File: config.mk
export PLATFORM = ihp-sg13g2
export DESIGN_NAME = lsu_mem_initiator
export DESIGN_NICKNAME = d
export VERILOG_FILES = /design/src/rtl/lsu_pkg.sv /design/src/rtl/lsu_lane_fmt.sv /design/src/rtl/lsu_mem_initiator.sv
export SDC_FILE = /design/constraint.sdc
export NUM_CORES = 1
export LEC_CHECK = 0
export BUFFER_PORTS_ARGS = -buffer_cell sg13g2_buf_2
export CORE_AREA = 25 25 154 284
export DETAILED_ROUTE_END_ITERATION = 6
export DIE_AREA = 0 0 179 309
export HOLD_SLACK_MARGIN = 0.02
export PLACE_DENSITY = 0.74
export SYNTH_ARGS = -nofsm -noshare
export SYNTH_HDL_FRONTEND = slang
export SYNTH_SLANG_ARGS = --single-unit
File: constraint.sdc
create_clock -name clk -period 1.7 [get_ports clk]
set_input_delay 0.085 -clock clk [delete_from_list [all_inputs] [get_ports clk]]
set_output_delay 0.085 -clock clk [all_outputs]
set_load 0.01 [all_outputs]
File: src/rtl/lsu_pkg.sv
// Shared definitions for the MEM-stage load/store initiator: type codes,
// FSM states, byte-enable base patterns and the latched request record.
package lsu_pkg;

    localparam logic [2:0] TYPE_B  = 3'b000;
    localparam logic [2:0] TYPE_H  = 3'b001;
    localparam logic [2:0] TYPE_W  = 3'b010;
    localparam logic [2:0] TYPE_BU = 3'b011;
    localparam logic [2:0] TYPE_HU = 3'b100;

    localparam logic [3:0] BE_BYTE = 4'b0001;
    localparam logic [3:0] BE_HALF = 4'b0011;
    localparam logic [3:0] BE_WORD = 4'b1111;

    typedef enum logic [1:0] {
        ST_IDLE   = 2'd0,
        ST_ACCESS = 2'd1,
        ST_DONE   = 2'd2
    } lsu_state_e;

    typedef struct packed {
        logic        store;
        logic [2:0]  typ;
        logic [1:0]  lane;
        logic [31:0] addr;
        logic [3:0]  be;
        logic [31:0] wdata;
    } lsu_req_t;

    // Stores only exist for the signed/word codes; anything above HU is undefined.
    function automatic logic type_illegal(input logic store, input logic [2:0] typ);
        logic bad;
        bad = (typ > TYPE_HU) || (store && (typ > TYPE_W));
        return bad;
    endfunction

    function automatic logic type_misaligned(input logic [2:0] typ, input logic [1:0] lane);
        logic bad;
        bad = 1'b0;
        case (typ)
            TYPE_H, TYPE_HU: bad = lane[0];
            TYPE_W:          bad = (lane != 2'b00);
            default:         bad = 1'b0;
        endcase
        return bad;
    endfunction

endpackage

File: src/rtl/lsu_lane_fmt.sv
// Lane formatter: byte-enable generation, store-data replication and
// load extract with sign/zero extension for a given type and lane.
module lsu_lane_fmt
    import lsu_pkg::*;
(
    input  logic [2:0]  op_type,
    input  logic [1:0]  lane,
    input  logic [31:0] store_data,
    input  logic [31:0] rdata,
    output logic [3:0]  be,
    output logic [31:0] wdata,
    output logic [31:0] load_val
);

    logic [31:0] shifted;

    assign shifted = rdata >> {lane, 3'b000};

    always_comb begin
        be    = BE_WORD;
        wdata = store_data;
        case (op_type)
            TYPE_B, TYPE_BU: begin
                be    = BE_BYTE << lane;
                wdata = {4{store_data[7:0]}};
            end
            TYPE_H, TYPE_HU: begin
                be    = BE_HALF << lane;
                wdata = {2{store_data[15:0]}};
            end
            default: begin
                be    = BE_WORD;
                wdata = store_data;
            end
        endcase
    end

    always_comb begin
        load_val = shifted;
        case (op_type)
            TYPE_B:  load_val = {{24{shifted[7]}}, shifted[7:0]};
            TYPE_H:  load_val = {{16{shifted[15]}}, shifted[15:0]};
            TYPE_BU: load_val = {24'h0, shifted[7:0]};
            TYPE_HU: load_val = {16'h0, shifted[15:0]};
            default: load_val = shifted;
        endcase
    end

endmodule

File: src/rtl/lsu_mem_initiator.sv
// MEM-stage load/store initiator: validates an op, runs one req/ack access on
// the word-organised data port with a timeout, and returns formatted load data.
module lsu_mem_initiator
    import lsu_pkg::*;
#(
    parameter int TIMEOUT = 16,
    parameter int CNT_W   = 5
) (
    input  logic        clk,
    input  logic        reset,
    input  logic        op_valid,
    input  logic        op_store,
    input  logic [2:0]  op_type,
    input  logic [31:0] base,
    input  logic [31:0] offset,
    input  logic [31:0] store_data,
    output logic        stall,
    output logic        load_valid,
    output logic [31:0] load_data,
    output logic        misaligned,
    output logic        bus_err,
    output logic        mem_req,
    output logic        mem_we,
    output logic [31:0] mem_addr,
    output logic [3:0]  mem_be,
    output logic [31:0] mem_wdata,
    input  logic        mem_ack,
    input  logic [31:0] mem_rdata
);

    // Valid/ready contract: an op is taken in IDLE in the cycle op_valid is high
    // and stall is low only when it is rejected; mem_req stays high, with all
    // request fields stable, until the cycle mem_ack is seen (or the timeout).

    lsu_state_e       state;
    logic [CNT_W-1:0] cnt;
    lsu_req_t         req;
    logic             req_q;
    logic             load_valid_q;
    logic             timeout_q;

    logic [31:0] ea;
    logic        in_idle;
    logic        op_illegal;
    logic        op_unaligned;
    logic        accept;
    logic [2:0]  fmt_type;
    logic [1:0]  fmt_lane;
    logic [3:0]  fmt_be;
    logic [31:0] fmt_wdata;
    logic [31:0] fmt_load;

    assign ea           = base + offset;
    assign in_idle      = (state == ST_IDLE) && op_valid;
    assign op_illegal   = in_idle && type_illegal(op_store, op_type);
    assign op_unaligned = in_idle && !type_illegal(op_store, op_type)
                          && type_misaligned(op_type, ea[1:0]);
    assign accept       = in_idle && !op_illegal && !op_unaligned;

    // One formatter serves both phases: the incoming op while idle, the latched op during ACCESS.
    assign fmt_type = (state == ST_ACCESS) ? req.typ  : op_type;
    assign fmt_lane = (state == ST_ACCESS) ? req.lane : ea[1:0];

    lsu_lane_fmt u_fmt (
        .op_type    (fmt_type),
        .lane       (fmt_lane),
        .store_data (store_data),
        .rdata      (mem_rdata),
        .be         (fmt_be),
        .wdata      (fmt_wdata),
        .load_val   (fmt_load)
    );

    always_ff @(posedge clk) begin
        if (reset) begin
            state        <= ST_IDLE;
            cnt          <= '0;
            req          <= '0;
            req_q        <= 1'b0;
            load_valid_q <= 1'b0;
            timeout_q    <= 1'b0;
            load_data    <= '0;
        end else begin
            case (state)
                ST_IDLE: begin
                    if (accept) begin
                        req.store <= op_store;
                        req.typ   <= op_type;
                        req.lane  <= ea[1:0];
                        req.addr  <= {ea[31:2], 2'b00};
                        req.be    <= fmt_be;
                        req.wdata <= op_store ? fmt_wdata : 32'h0;
                        req_q     <= 1'b1;
                        cnt       <= '0;
                        state     <= ST_ACCESS;
                    end
                end
                ST_ACCESS: begin
                    cnt <= cnt + 1'b1;
                    if (mem_ack) begin
                        req_q <= 1'b0;
                        state <= ST_DONE;
                        if (!req.store) begin
                            load_data    <= fmt_load;
                            load_valid_q <= 1'b1;
                        end
                    end else if (cnt == CNT_W'(TIMEOUT - 1)) begin
                        req_q     <= 1'b0;
                        timeout_q <= 1'b1;
                        state     <= ST_DONE;
                    end
                end
                ST_DONE: begin
                    cnt          <= '0;
                    load_valid_q <= 1'b0;
                    timeout_q    <= 1'b0;
                    state        <= ST_IDLE;
                end
                default: begin
                    state <= ST_IDLE;
                end
            endcase
        end
    end

    assign stall      = accept || (state == ST_ACCESS);
    assign load_valid = load_valid_q;
    assign misaligned = op_unaligned;
    assign bus_err    = op_illegal || timeout_q;

    // Request fields are qualified by mem_req so the port reads all-zero when idle.
    assign mem_req   = req_q;
    assign mem_we    = req_q && req.store;
    assign mem_addr  = req_q ? req.addr  : 32'h0;
    assign mem_be    = req_q ? req.be    : 4'h0;
    assign mem_wdata = req_q ? req.wdata : 32'h0;

endmodule

File: ihp-sg13g2_excerpts/config.mk
# Some lines of ihp-sg13g2/config.mk
# The design's config.mk overrides what is set with ?=.
export DONT_USE_CELLS += \
sg13g2_lgcp_1 \
sg13g2_sighold \
sg13g2_slgcp_1 \
sg13g2_dfrbp_2
export CORE_MARGIN ?= 17.5
export PLACE_DENSITY ?= 0.65
export MIN_ROUTING_LAYER    ?= Metal2
export MAX_ROUTING_LAYER    ?= Metal5
File: ihp-sg13g2_excerpts/tech.lef
# Some lines of ihp-sg13g2/lef/sg13g2_tech.lef
LAYER Metal1
  TYPE ROUTING ;
  DIRECTION HORIZONTAL ;
  PITCH 0.42 ;
  WIDTH 0.16 ;
END Metal1
LAYER Metal2
  TYPE ROUTING ;
  DIRECTION VERTICAL ;
  PITCH 0.48 ;
  WIDTH 0.20 ;
END Metal2
LAYER Metal3
  TYPE ROUTING ;
  DIRECTION HORIZONTAL ;
  PITCH 0.42 ;
  WIDTH 0.20 ;
END Metal3
LAYER Metal4
  TYPE ROUTING ;
  DIRECTION VERTICAL ;
  PITCH 0.48 ;
  WIDTH 0.20 ;
END Metal4
LAYER Metal5
  TYPE ROUTING ;
  DIRECTION HORIZONTAL ;
  PITCH 0.42 ;
  WIDTH 0.20 ;
END Metal5
# Some lines of ihp-sg13g2/lef/sg13g2_stdcell.lef
SITE CoreSite
  CLASS CORE ;
  SIZE 0.48 BY 3.78 ;
END CoreSite
File: ihp-sg13g2_excerpts/setRC.tcl
# Some lines of ihp-sg13g2/setRC.tcl
# kohm/um and pF/um, for estimates until the routed wires are extracted.
set_layer_rc -layer Metal2 -resistance 2.53519E-03 -capacitance 1.69121E-04
set_layer_rc -layer Metal3 -resistance 1.54329E-03 -capacitance 1.82832E-04
set_layer_rc -layer Metal4 -resistance 6.31424E-04 -capacitance 1.66454E-04
set_layer_rc -layer Metal5 -resistance 6.84051E-04 -capacitance 8.57431E-05
set_wire_rc -signal -resistance 2.07259E-03 -capacitance 1.73072E-04
set_wire_rc -clock -resistance 2.48603E-03 -capacitance 1.44812E-04
File: ihp-sg13g2_excerpts/cells.lib
/* Excerpt of the cell library that the flow read, with its values unchanged. It holds, for a
   selection of cell families, the type with the most total area after synthesis (run 1). It also
   covers part of the worst setup path after layout (run 1). Some of that path's arcs have their
   delay table, with only the index points near the path's slews and loads. Of an arc's conditions,
   only those that set its delay on the path are kept. Everything else is left out. */
/* ihp-sg13g2/lib/sg13g2_stdcell_typ_1p20V_25C.lib */
library (sg13g2_stdcell_typ_1p20V_25C) {
  delay_model : table_lookup;
  capacitive_load_unit (1,pf);
  leakage_power_unit : "1pW";
  time_unit : "1ns";
  voltage_unit : "1V";
  input_threshold_pct_fall : 50;
  input_threshold_pct_rise : 50;
  nom_temperature : 25;
  nom_voltage : 1.2;
  output_threshold_pct_fall : 50;
  output_threshold_pct_rise : 50;
  slew_lower_threshold_pct_fall : 20;
  slew_lower_threshold_pct_rise : 20;
  slew_upper_threshold_pct_fall : 80;
  slew_upper_threshold_pct_rise : 80;
  operating_conditions (sg13g2_stdcell_typ_1p20V_25C) {
    process : 1;
    temperature : 25;
    voltage : 1.2;
  }
  lu_table_template (TIMING_DELAY_7x7ds1) {
    variable_1 : input_net_transition;
    variable_2 : total_output_net_capacitance;
  }
  cell (sg13g2_a21oi_1) {
    area : 9.072;
    cell_leakage_power : 114.477;
    pin (Y) {
      direction : "output";
      function : "!((A1*A2)+B1)";
      max_capacitance : 0.3;
      timing () {
        related_pin : "A1";
        timing_sense : negative_unate;
        timing_type : combinational;
        cell_fall (TIMING_DELAY_7x7ds1) {
          index_1 ("0.0186, 0.0966");
          index_2 ("0.001, 0.0234, 0.039");
          values ( \
            "0.0394872, 0.134277, 0.198303", \
            "0.0686326, 0.176287, 0.240891" \
          );
        }
      }
    }
    pin (A1) {
      direction : "input";
      capacitance : 0.00301392;
    }
    pin (A2) {
      direction : "input";
      capacitance : 0.00304949;
    }
    pin (B1) {
      direction : "input";
      capacitance : 0.00287829;
    }
  }
  cell (sg13g2_dfrbpq_1) {
    area : 48.9888;
    cell_leakage_power : 510.516;
    pin (Q) {
      direction : "output";
      function : "IQ";
      max_capacitance : 0.3;
    }
    pin (CLK) {
      direction : "input";
      capacitance : 0.00276968;
    }
    pin (D) {
      direction : "input";
      capacitance : 0.00141962;
    }
    pin (RESET_B) {
      direction : "input";
      capacitance : 0.00508666;
    }
    ff (IQ,IQN) {
      clear : "RESET_B'";
      clocked_on : "CLK";
      next_state : "D";
    }
  }
  cell (sg13g2_inv_1) {
    area : 5.4432;
    pin (Y) {
      direction : "output";
      function : "!(A)";
      max_capacitance : 0.3;
      timing () {
        related_pin : "A";
        timing_sense : negative_unate;
        timing_type : combinational;
        cell_fall (TIMING_DELAY_7x7ds1) {
          index_1 ("0.0966, 0.174, 0.3294");
          index_2 ("0.001, 0.0234");
          values ( \
            "0.0396842, 0.11785", \
            "0.0504068, 0.151895", \
            "0.0639681, 0.20284" \
          );
        }
      }
    }
    pin (A) {
      direction : "input";
      capacitance : 0.00286745;
    }
  }
  cell (sg13g2_mux2_1) {
    area : 18.144;
    cell_leakage_power : 246.339;
    pin (X) {
      direction : "output";
      function : "(!S*A0)+(S*A1)";
      max_capacitance : 0.3;
    }
    pin (A0) {
      direction : "input";
      capacitance : 0.00278055;
    }
    pin (A1) {
      direction : "input";
      capacitance : 0.00288461;
    }
    pin (S) {
      direction : "input";
      capacitance : 0.00505031;
    }
  }
  cell (sg13g2_nand2_1) {
    area : 7.2576;
    cell_leakage_power : 81.2456;
    pin (Y) {
      direction : "output";
      function : "!(A*B)";
      max_capacitance : 0.3;
    }
    pin (A) {
      direction : "input";
      capacitance : 0.00288593;
    }
    pin (B) {
      direction : "input";
      capacitance : 0.00297812;
    }
  }
  cell (sg13g2_nor2_2) {
    area : 10.8864;
    pin (Y) {
      direction : "output";
      function : "!(A+B)";
      max_capacitance : 0.3;
      timing () {
        related_pin : "B";
        timing_sense : negative_unate;
        timing_type : combinational;
        cell_rise (TIMING_DELAY_7x7ds1) {
          index_1 ("0.0186, 0.0966");
          index_2 ("0.0234, 0.039");
          values ( \
            "0.0993172, 0.144975", \
            "0.133242, 0.179925" \
          );
        }
      }
    }
    pin (A) {
      direction : "input";
      capacitance : 0.00580332;
    }
    pin (B) {
      direction : "input";
      capacitance : 0.00560432;
    }
  }
  cell (sg13g2_o21ai_1) {
    area : 9.072;
    pin (Y) {
      direction : "output";
      function : "!((A1+A2)*B1)";
      max_capacitance : 0.3;
      timing () {
        related_pin : "B1";
        timing_sense : negative_unate;
        timing_type : combinational;
        when : "(!A1 * A2)";
        cell_rise (TIMING_DELAY_7x7ds1) {
          index_1 ("0.0186, 0.0966");
          index_2 ("0.001, 0.0234");
          values ( \
            "0.0262113, 0.103863", \
            "0.049992, 0.147256" \
          );
        }
      }
    }
    pin (A1) {
      direction : "input";
      capacitance : 0.00337155;
    }
    pin (A2) {
      direction : "input";
      capacitance : 0.0033406;
    }
    pin (B1) {
      direction : "input";
      capacitance : 0.00320963;
    }
  }
}
The excerpt's cells in the synthesized netlist (run 1)
{ "synth_cell_usage": {"columns": ["lib_cell", "count", "total_area_um2"], "rows": [
  ["dfrbpq_1", 114, 5584.7],
  ["a21oi_1", 119, 1079.6],
  ["nand2_1", 148, 1074.1],
  ["mux2_1", 49, 889.1],
  ["o21ai_1", 82, 743.9],
  ["inv_1", 27, 147.0],
  ["types not in the excerpt (33)", 509, 5106.7],
  ["total", 1048, 14625.0]
]} }

Slew, load and delay along the final worst setup path (run 1)
Extracted parasitics: loads include the wires, and delays are computed at the effective capacitance, not at the whole load.
{ "layout_launch": {"path_type": "register -> register", "launch_clock_arrival_ns": 0.3677} }
{ "layout_arcs": {"columns": ["lib_cell", "pins", "edges", "input_wire_delay_ns", "input_transition_ns", "fanout", "load_pF", "arc_delay_ns"], "rows": [
  ["dfrbpq_1", "CLK->Q", "rise->rise", 0.0000, 0.0237, 4, 0.0231, 0.2230],
  ["inv_1", "A->Y", "rise->fall", 0.0004, 0.1001, 2, 0.0085, 0.0666],
  ["nor2_2", "B->Y", "fall->rise", 0.0000, 0.0461, 5, 0.0298, 0.1299],
  ["nand2_1", "B->Y", "rise->fall", 0.0002, 0.1379, 1, 0.0039, 0.0820],
  ["o21ai_1", "B1->Y", "fall->rise", 0.0000, 0.0470, 2, 0.0126, 0.0786],
  ["buf_2", "A->X", "rise->rise", 0.0001, 0.1653, 8, 0.0432, 0.1813],
  ["buf_2", "A->X", "rise->rise", 0.0009, 0.0986, 8, 0.0542, 0.1751],
  ["buf_1", "A->X", "rise->rise", 0.0006, 0.1173, 6, 0.0364, 0.1913],
  ["mux2_1", "S->X", "rise->fall", 0.0002, 0.1541, 1, 0.0058, 0.2018],
  ["nand2_1", "B->Y", "fall->rise", 0.0001, 0.0424, 1, 0.0079, 0.0556],
  ["a21oi_1", "A1->Y", "rise->fall", 0.0001, 0.0476, 1, 0.0040, 0.0637]
]} }
{ "layout_capture": {"arrival_ns": 1.8194, "required_ns": 1.9412, "path_slack_ns": 0.1218} }

==> results.ini, run 1 <==
[run_status]
status=finished, violations left
violations=max-fanout violations

[yosys]
yosysTopAreaCell=dfrbpq_1
yosys_warnings=1
yosysTopAreaCellShare_pct=38.2
ys_top_cells_by_count=nand2_1 (148), a21oi_1 (119), dfrbpq_1 (114), and2_1 (82), o21ai_1 (82)
synth_ff_type=dfrbpq_1
ys_types=39
ys_seq_area_share_pct=38.2
synth_seq_cells=114
post_synth_instance_area_mm2=0.0146
synth_cells=1048
synth.most_common_cell=nand2_1
yosys-top-cells-area=dfrbpq_1 (38%), a21oi_1 (7.4%), nand2_1 (7.3%)
syn_area_per_cell_um2=14.0

[cts]
cts.path.max_buffers=3
clk_pin_slew_ns=0.02
cts_tree=built
cts_buffers=49
clk_latency_ns=0.37
cts-root-buf=buf_8
htreeDepth=5
clkSinkCount=114

[global_routing]
grt_first_pass_wirelength_mm=59.9
grt_max_degree=17
track_usage_pct=9.62
antenna_found_initial=0
gr-total-overflow=0
grt_pass1_vias=9066

[setup_path]
slowest_delay_ns=0.22
r2r_slack_ns=0.12
crit_end=load_data[0]$_SDFFE_PP0P_
crit_type=register to register
cp.required_ns=1.94
crit_fanout=8
startpoint_type=register
r2r-start=state[0]$_SDFFE_PP0P_
path_cells=inv_1, nor2_2, nand2_1, o21ai_1, buf_2, buf_2, buf_1, mux2_1, nand2_1, a21oi_1
critPathSlowestCell=dfrbpq_1
critPathArrivalTime_ns=1.82
end_kind=register
reg2reg_to=load_data[0]$_SDFFE_PP0P_
worstSetupStartpoint=state[0]$_SDFFE_PP0P_
r2r_cells=10

[power_and_ir_drop]
p_leak_nw=922
ir_drop_mv=7.03
power_mw=9.26
p_per_area_mw_per_mm2=453

[sta]
rsz0062_at_grt=no
fmax_ghz=0.634
drv_fanout=1
setup_violations=0
maxSlewViolCount=0
skew_ns=0.00476
slew_headroom_pct=85.9
fin_crit_sh_pct=92.8
period_minus_slack_ns=1.58
holdWs_ns=0.0371
hold_violations=0
tightest_slew_ns=0.354

[flow_run]
cap_violations=0

[routing]
wl_metal2_mm=19.3
dr.pass1.iters=4
dr_wl_metal3_mm=18.4
drtAntennaViolNets=0
drt_first_iter_violations=647
dr_wl_metal4_mm=1.77
vias=8931
drc=0
vias_per_cell=5.63
wire_per_inst_um=24.9
drt_wl_total_mm=39.5

[hold_path]
hold_path.class=input port to register

[floorplanning]
start_util_pct=44.4
die_h_um=309
taps=0
io_pins=242
fp.dieW_um=179
rows=68
core-area_mm2=0.0329
die_area_mm2=0.0553

[placement]
dpl_cell_area_mm2=0.0183
place_congestion=0.612
dp_hpwl_mm=32.3
port-buffer-count=239

[finish]
drive_gt1_share_pct=21.4
syn2layout_area_growth_pct=39.8
nNetsFinal=1710
final_area_mm2=0.0204
diodes=0

-- repair_timing --
action / in CTS / in global routing
endpoints found under the setup margin: 0 / 46
hold endpoints to repair: 37 / 0
hold buffers: 31 / 0
resized for setup: 0 / 9
setup buffers: 0 / 0
-- per-stage QoR --
stage	worst slack (ns)	utilization, %	std cells	setup TNS (ns)
after detailed placement	-0.114	55.6	1492	-0.613
after global placement	-0.0260	55.6	1492	-0.0322
after floorplan	0.0596	-	1162	0
after CTS	0.000988	62.0	1586	0
final	0.122	62.1	1586	0
after global routing	0.0182	62.1	1586	0
-- where the power goes --
part | internal [mW] | total [mW] | switching [mW]
clock | 2.81 | 3.91 | 1.10
sequential | 3.84 | 3.89 | 0.0558
combinational | 0.688 | 1.46 | 0.775
-- critical path: cells and delay by family, from the launching register on --
family          cells  cell delay [ns]
buf+inv             4             0.62
simple gates        3             0.27
flops               1             0.22
compound gates      2             0.14
mux                 1             0.20
-- sequential cells by signal, indices dropped and copies added (netlist names) --
register,count
state,2
load_data,32
timeout_q,1
req,72
cnt,5
load_valid,1
mem_req,1
-- cells by family after synthesis --
group                     share of synthesized area, %
xor gates and xnor gates                          5.95
other                                           0.0992
AOI/OAI and AO/OA                                 16.1
DFF                                               38.2
and+or+nand+nor                                   26.9
buffers and inverters                             6.67
muxes                                             6.08
-- routing by layer --
metal	GRT usage (%)	share of wire, %	vias up
Metal5	0	0	-
Metal4	0.213	4.5	0
Metal3	15.8	47	289
Metal2	23.2	49	4060
Metal1	-	-	4582
-- placed cells by master (no fill, tap or decap), drive strengths merged, types with 31 or more instances in the layout --
master and n:
dfrbpq 114, and2 83, dlygate4sd3 31, mux2 49, nor2 75, tiehi 114
buf 468, inv 42, a21oi 123, nor3 32, o21ai 82, xnor2 41
nand3 50, nand2 149
-- area by class of cell --
class | count | area, um^2
clock inverter | 14 | 76.2
inverter | 28 | 154
timing repair buffer | 450 | 4210
tie | 116 | 842
clock buffer | 49 | 1500
multi-input combinational | 815 | 8070
fill | 1746 | 12500
sequential | 114 | 5580
-- worst min-delay path by stage --
stage               slack, ns                 start  depth (start not counted)                    endpoint
floorplan                0.19         mem_rdata[31]                          2  load_data[31]$_SDFFE_PP0P_
global placement         0.28  req[41]$_SDFFE_PP0P_                          2        req[41]$_SDFFE_PP0P_
detailed placement       0.28  req[56]$_SDFFE_PP0P_                          2        req[56]$_SDFFE_PP0P_
CTS                      0.02            offset[26]                          5        req[62]$_SDFFE_PP0P_
global route             0.03        store_data[31]                          5        req[31]$_SDFFE_PP0P_
finish                   0.04                 reset                          3        req[48]$_SDFFE_PP0P_
No activity file was read; power rests on OpenSTA's default activity.
==> run 2, diff against run 1 <==
Settings changed: ABC_AREA set to 1, CORE_AREA 25 25 154 284 to 25 25 150 276, DIE_AREA 0 0 179 309 to 0 0 175 301.
==> results.ini, run 2 <==
[yosys]
syn_area_per_cell_um2=12.8  ; -8.5%
yosys-top-cells-area=dfrbpq_1 (41%), nand2_1 (12%), a21oi_1 (8.5%)
ys_top_cells_by_count=nand2_1 (231), a21oi_1 (129), inv_1 (129), dfrbpq_1 (114), o21ai_1 (108)
synth_cells=1074  ; +2.5%
ys_types=28  ; -28%
ys_seq_area_share_pct=40.7  ; +2.5 points
synth.most_common_cell=nand2_1
yosysTopAreaCell=dfrbpq_1
yosys_warnings=1  ; unchanged
yosysTopAreaCellShare_pct=40.7  ; +2.5 points
post_synth_instance_area_mm2=0.0137  ; -6.2%
synth_seq_cells=114  ; unchanged
synth_ff_type=dfrbpq_1

[finish]
largest_register_ffs=72  ; unchanged
final_common_cell=buf_2
drive_gt1_share_pct=25.4  ; +4.0 points
fin_util_pct=66.5  ; +4.5 points
reg_top3=req (72), load_data (32), cnt (5)
largest-register=req
nNetsFinal=1827  ; +6.8%
final_cell_mix=buf_2 (252), nand2_1 (220), buf_1 (206)
diodes=0  ; unchanged
final_area_mm2=0.0206  ; +0.96%
fin_cells=1703  ; +7.4%
syn2layout_area_growth_pct=50.4

[sta]
fin_crit_sh_pct=119  ; +26 points
layout_setup_ws_ns=-0.318  ; -0.440 ns
fmax_ghz=0.495  ; -22%
slew_headroom_pct=89.5  ; +3.6 points
tightest_slew_ns=0.263  ; -0.0908 ns
setup_violations=106  ; +106
fin_setup_tns_ns=-19.08  ; -19.08 ns
hold_violations=0  ; unchanged
drv_fanout=1  ; unchanged
holdWs_ns=0.0389  ; +0.00174 ns
rsz0062_at_grt=yes
period_minus_slack_ns=2.02  ; +0.440 ns
skew_ns=0.00853  ; +0.00377 ns
maxSlewViolCount=0  ; unchanged

[floorplanning]
die_h_um=301  ; -2.6%
taps=0  ; unchanged
die_area_mm2=0.0527  ; -4.8%
core-area_mm2=0.0310  ; -5.8%
fp.dieW_um=175  ; -2.2%
io_pins=242  ; unchanged
start_util_pct=44.2  ; -0.17 points
rows=66  ; -2.9%

[global_routing]
grt_max_degree=17  ; unchanged
antenna_found_initial=0  ; unchanged
gr-total-overflow=0  ; unchanged
track_usage_pct=10.2  ; +0.56 points
grt_pass1_vias=9293  ; +2.5%
grt_first_pass_wirelength_mm=61.7  ; +3.0%

[cts]
clkSinkCount=114  ; unchanged
cts.path.max_buffers=3  ; unchanged
cts_tree=built
clk_pin_slew_ns=0.02  ; about the same
clk_latency_ns=0.37  ; about the same
htreeDepth=5  ; unchanged
cts_buffers=49  ; unchanged
cts-root-buf=buf_8

[placement]
dpl_cell_area_mm2=0.0174  ; -5.3%
dp_hpwl_mm=29.8  ; -7.5%
dpl_worst_slack_ns=-0.634  ; -0.520 ns
place_inst=1516  ; +1.6%
port-buffer-count=239  ; unchanged
place_congestion=0.585  ; -4.4%

[power_and_ir_drop]
clockPowerShare_pct=42.8  ; +0.6 points
power_mw=9.24  ; -0.28%
p_sw_share_pct=21.4  ; +0.54 points
combPwrFrac_pct=15.4  ; -0.4 points
p_leak_nw=791  ; -14%
cell_internal_pwr_mw=7.26  ; -0.96%
ir_drop_mv=13.6  ; +94%
p_switching_mw=1.98  ; +2.3%
p_seq_share_pct=41.7  ; -0.3 points
p_per_area_mw_per_mm2=448  ; -1.2%

[setup_path]
critPathBufInv=3  ; -1
critPathMostFrequentCell=nand2_2
slowest_delay_ns=0.15  ; -0.07 ns
end_kind=register
cp_top_family=simple AND/OR/NAND/NOR gates
critPathSlowestCell=o21ai_1
startpoint_type=input port
critPathArrivalTime_ns=2.26  ; +0.44 ns
crit_fanout=2  ; -6
crit_type=input port to register
cp.required_ns=1.94  ; about the same

[routing]
wire_per_inst_um=23.5  ; -5.7%
drt_first_iter_violations=489  ; -24%
drc=0  ; unchanged
drtAntennaViolNets=0  ; unchanged
drt_wl_total_mm=40.0  ; +1.2%
vias_per_cell=5.27  ; -6.5%
dr.pass1.iters=4  ; unchanged
vias=8967  ; +0.40%

[flow_run]
cap_violations=0  ; unchanged

[run_status]
violations=max-fanout violations, negative setup slack
status=finished, violations left

[hold_path]
hold_path.class=input port to register

run 2: layout make-up:
class                           instances  area, um^2
Multi-Input combinational cell        761        6970
Sequential cell                       114        5580
Fill cell                            1626       10400
Clock buffer                           49        1500
Tie cell                              116         842
Timing Repair Buffer                  514        4900
Inverter                              135         764
Clock inverter                         14        76.2
run 2: what timing repair did:
item                       in CTS  in global routing
resized for setup              58                 46
setup endpoints to repair      10                111
setup buffers                 120                 18
gates cloned                    0                  0
hold endpoints to repair       29                  1
pin swaps                       8                 20
hold buffers                   25                  1
run 2: final timing paths:
path	from	to	slack [ns]	cells after the start
max	base[0]	req[64]$_SDFFE_PP0P_	-0.32	35
min	store_data[17]	req[17]$_SDFFE_PP0P_	0.04	4
max reg2reg	state[0]$_SDFFE_PP0P_	load_data[1]$_SDFFE_PP0P_	0.04	13
min reg2reg	cnt[1]$_SDFFE_PP0P_	cnt[1]$_SDFFE_PP0P_	0.29	2
run 2: layer usage:
metal / track usage, % / routed length, um / vias to the layer above
Metal1: - / - / 4645
Metal2: 24.6 / 19700 / 4059
Metal3: 16.5 / 18700 / 263
Metal4: 0.417 / 1570 / 0
Metal5: 0 / 0 / -
run 2: power by group through the flow:
stage	logic, mW	registers [mW]	clock network [mW]
finish	1.43	3.86	3.96
detailed placement	1.15	3.88	0
CTS	1.34	3.86	3.97
global route	1.58	3.86	4.12
global placement	1.12	3.88	0
floorplan	0.729	3.87	0
run 2: cells by family after synthesis:
family          Yosys count  synth area share, %
compound gates          269                 18.4
xor+xnor                 34                 3.60
buf+inv                 197                 9.54
flops                   114                 40.7
mux                       9                 1.19
other cells               2                0.106
simple gates            449                 26.5
run 2: tightest hold or removal path, stage by stage:
cell and delay (ns):
buf_2 0.05, mux2_1 0.09, a22oi_1 0.06, nor2_1 0.05
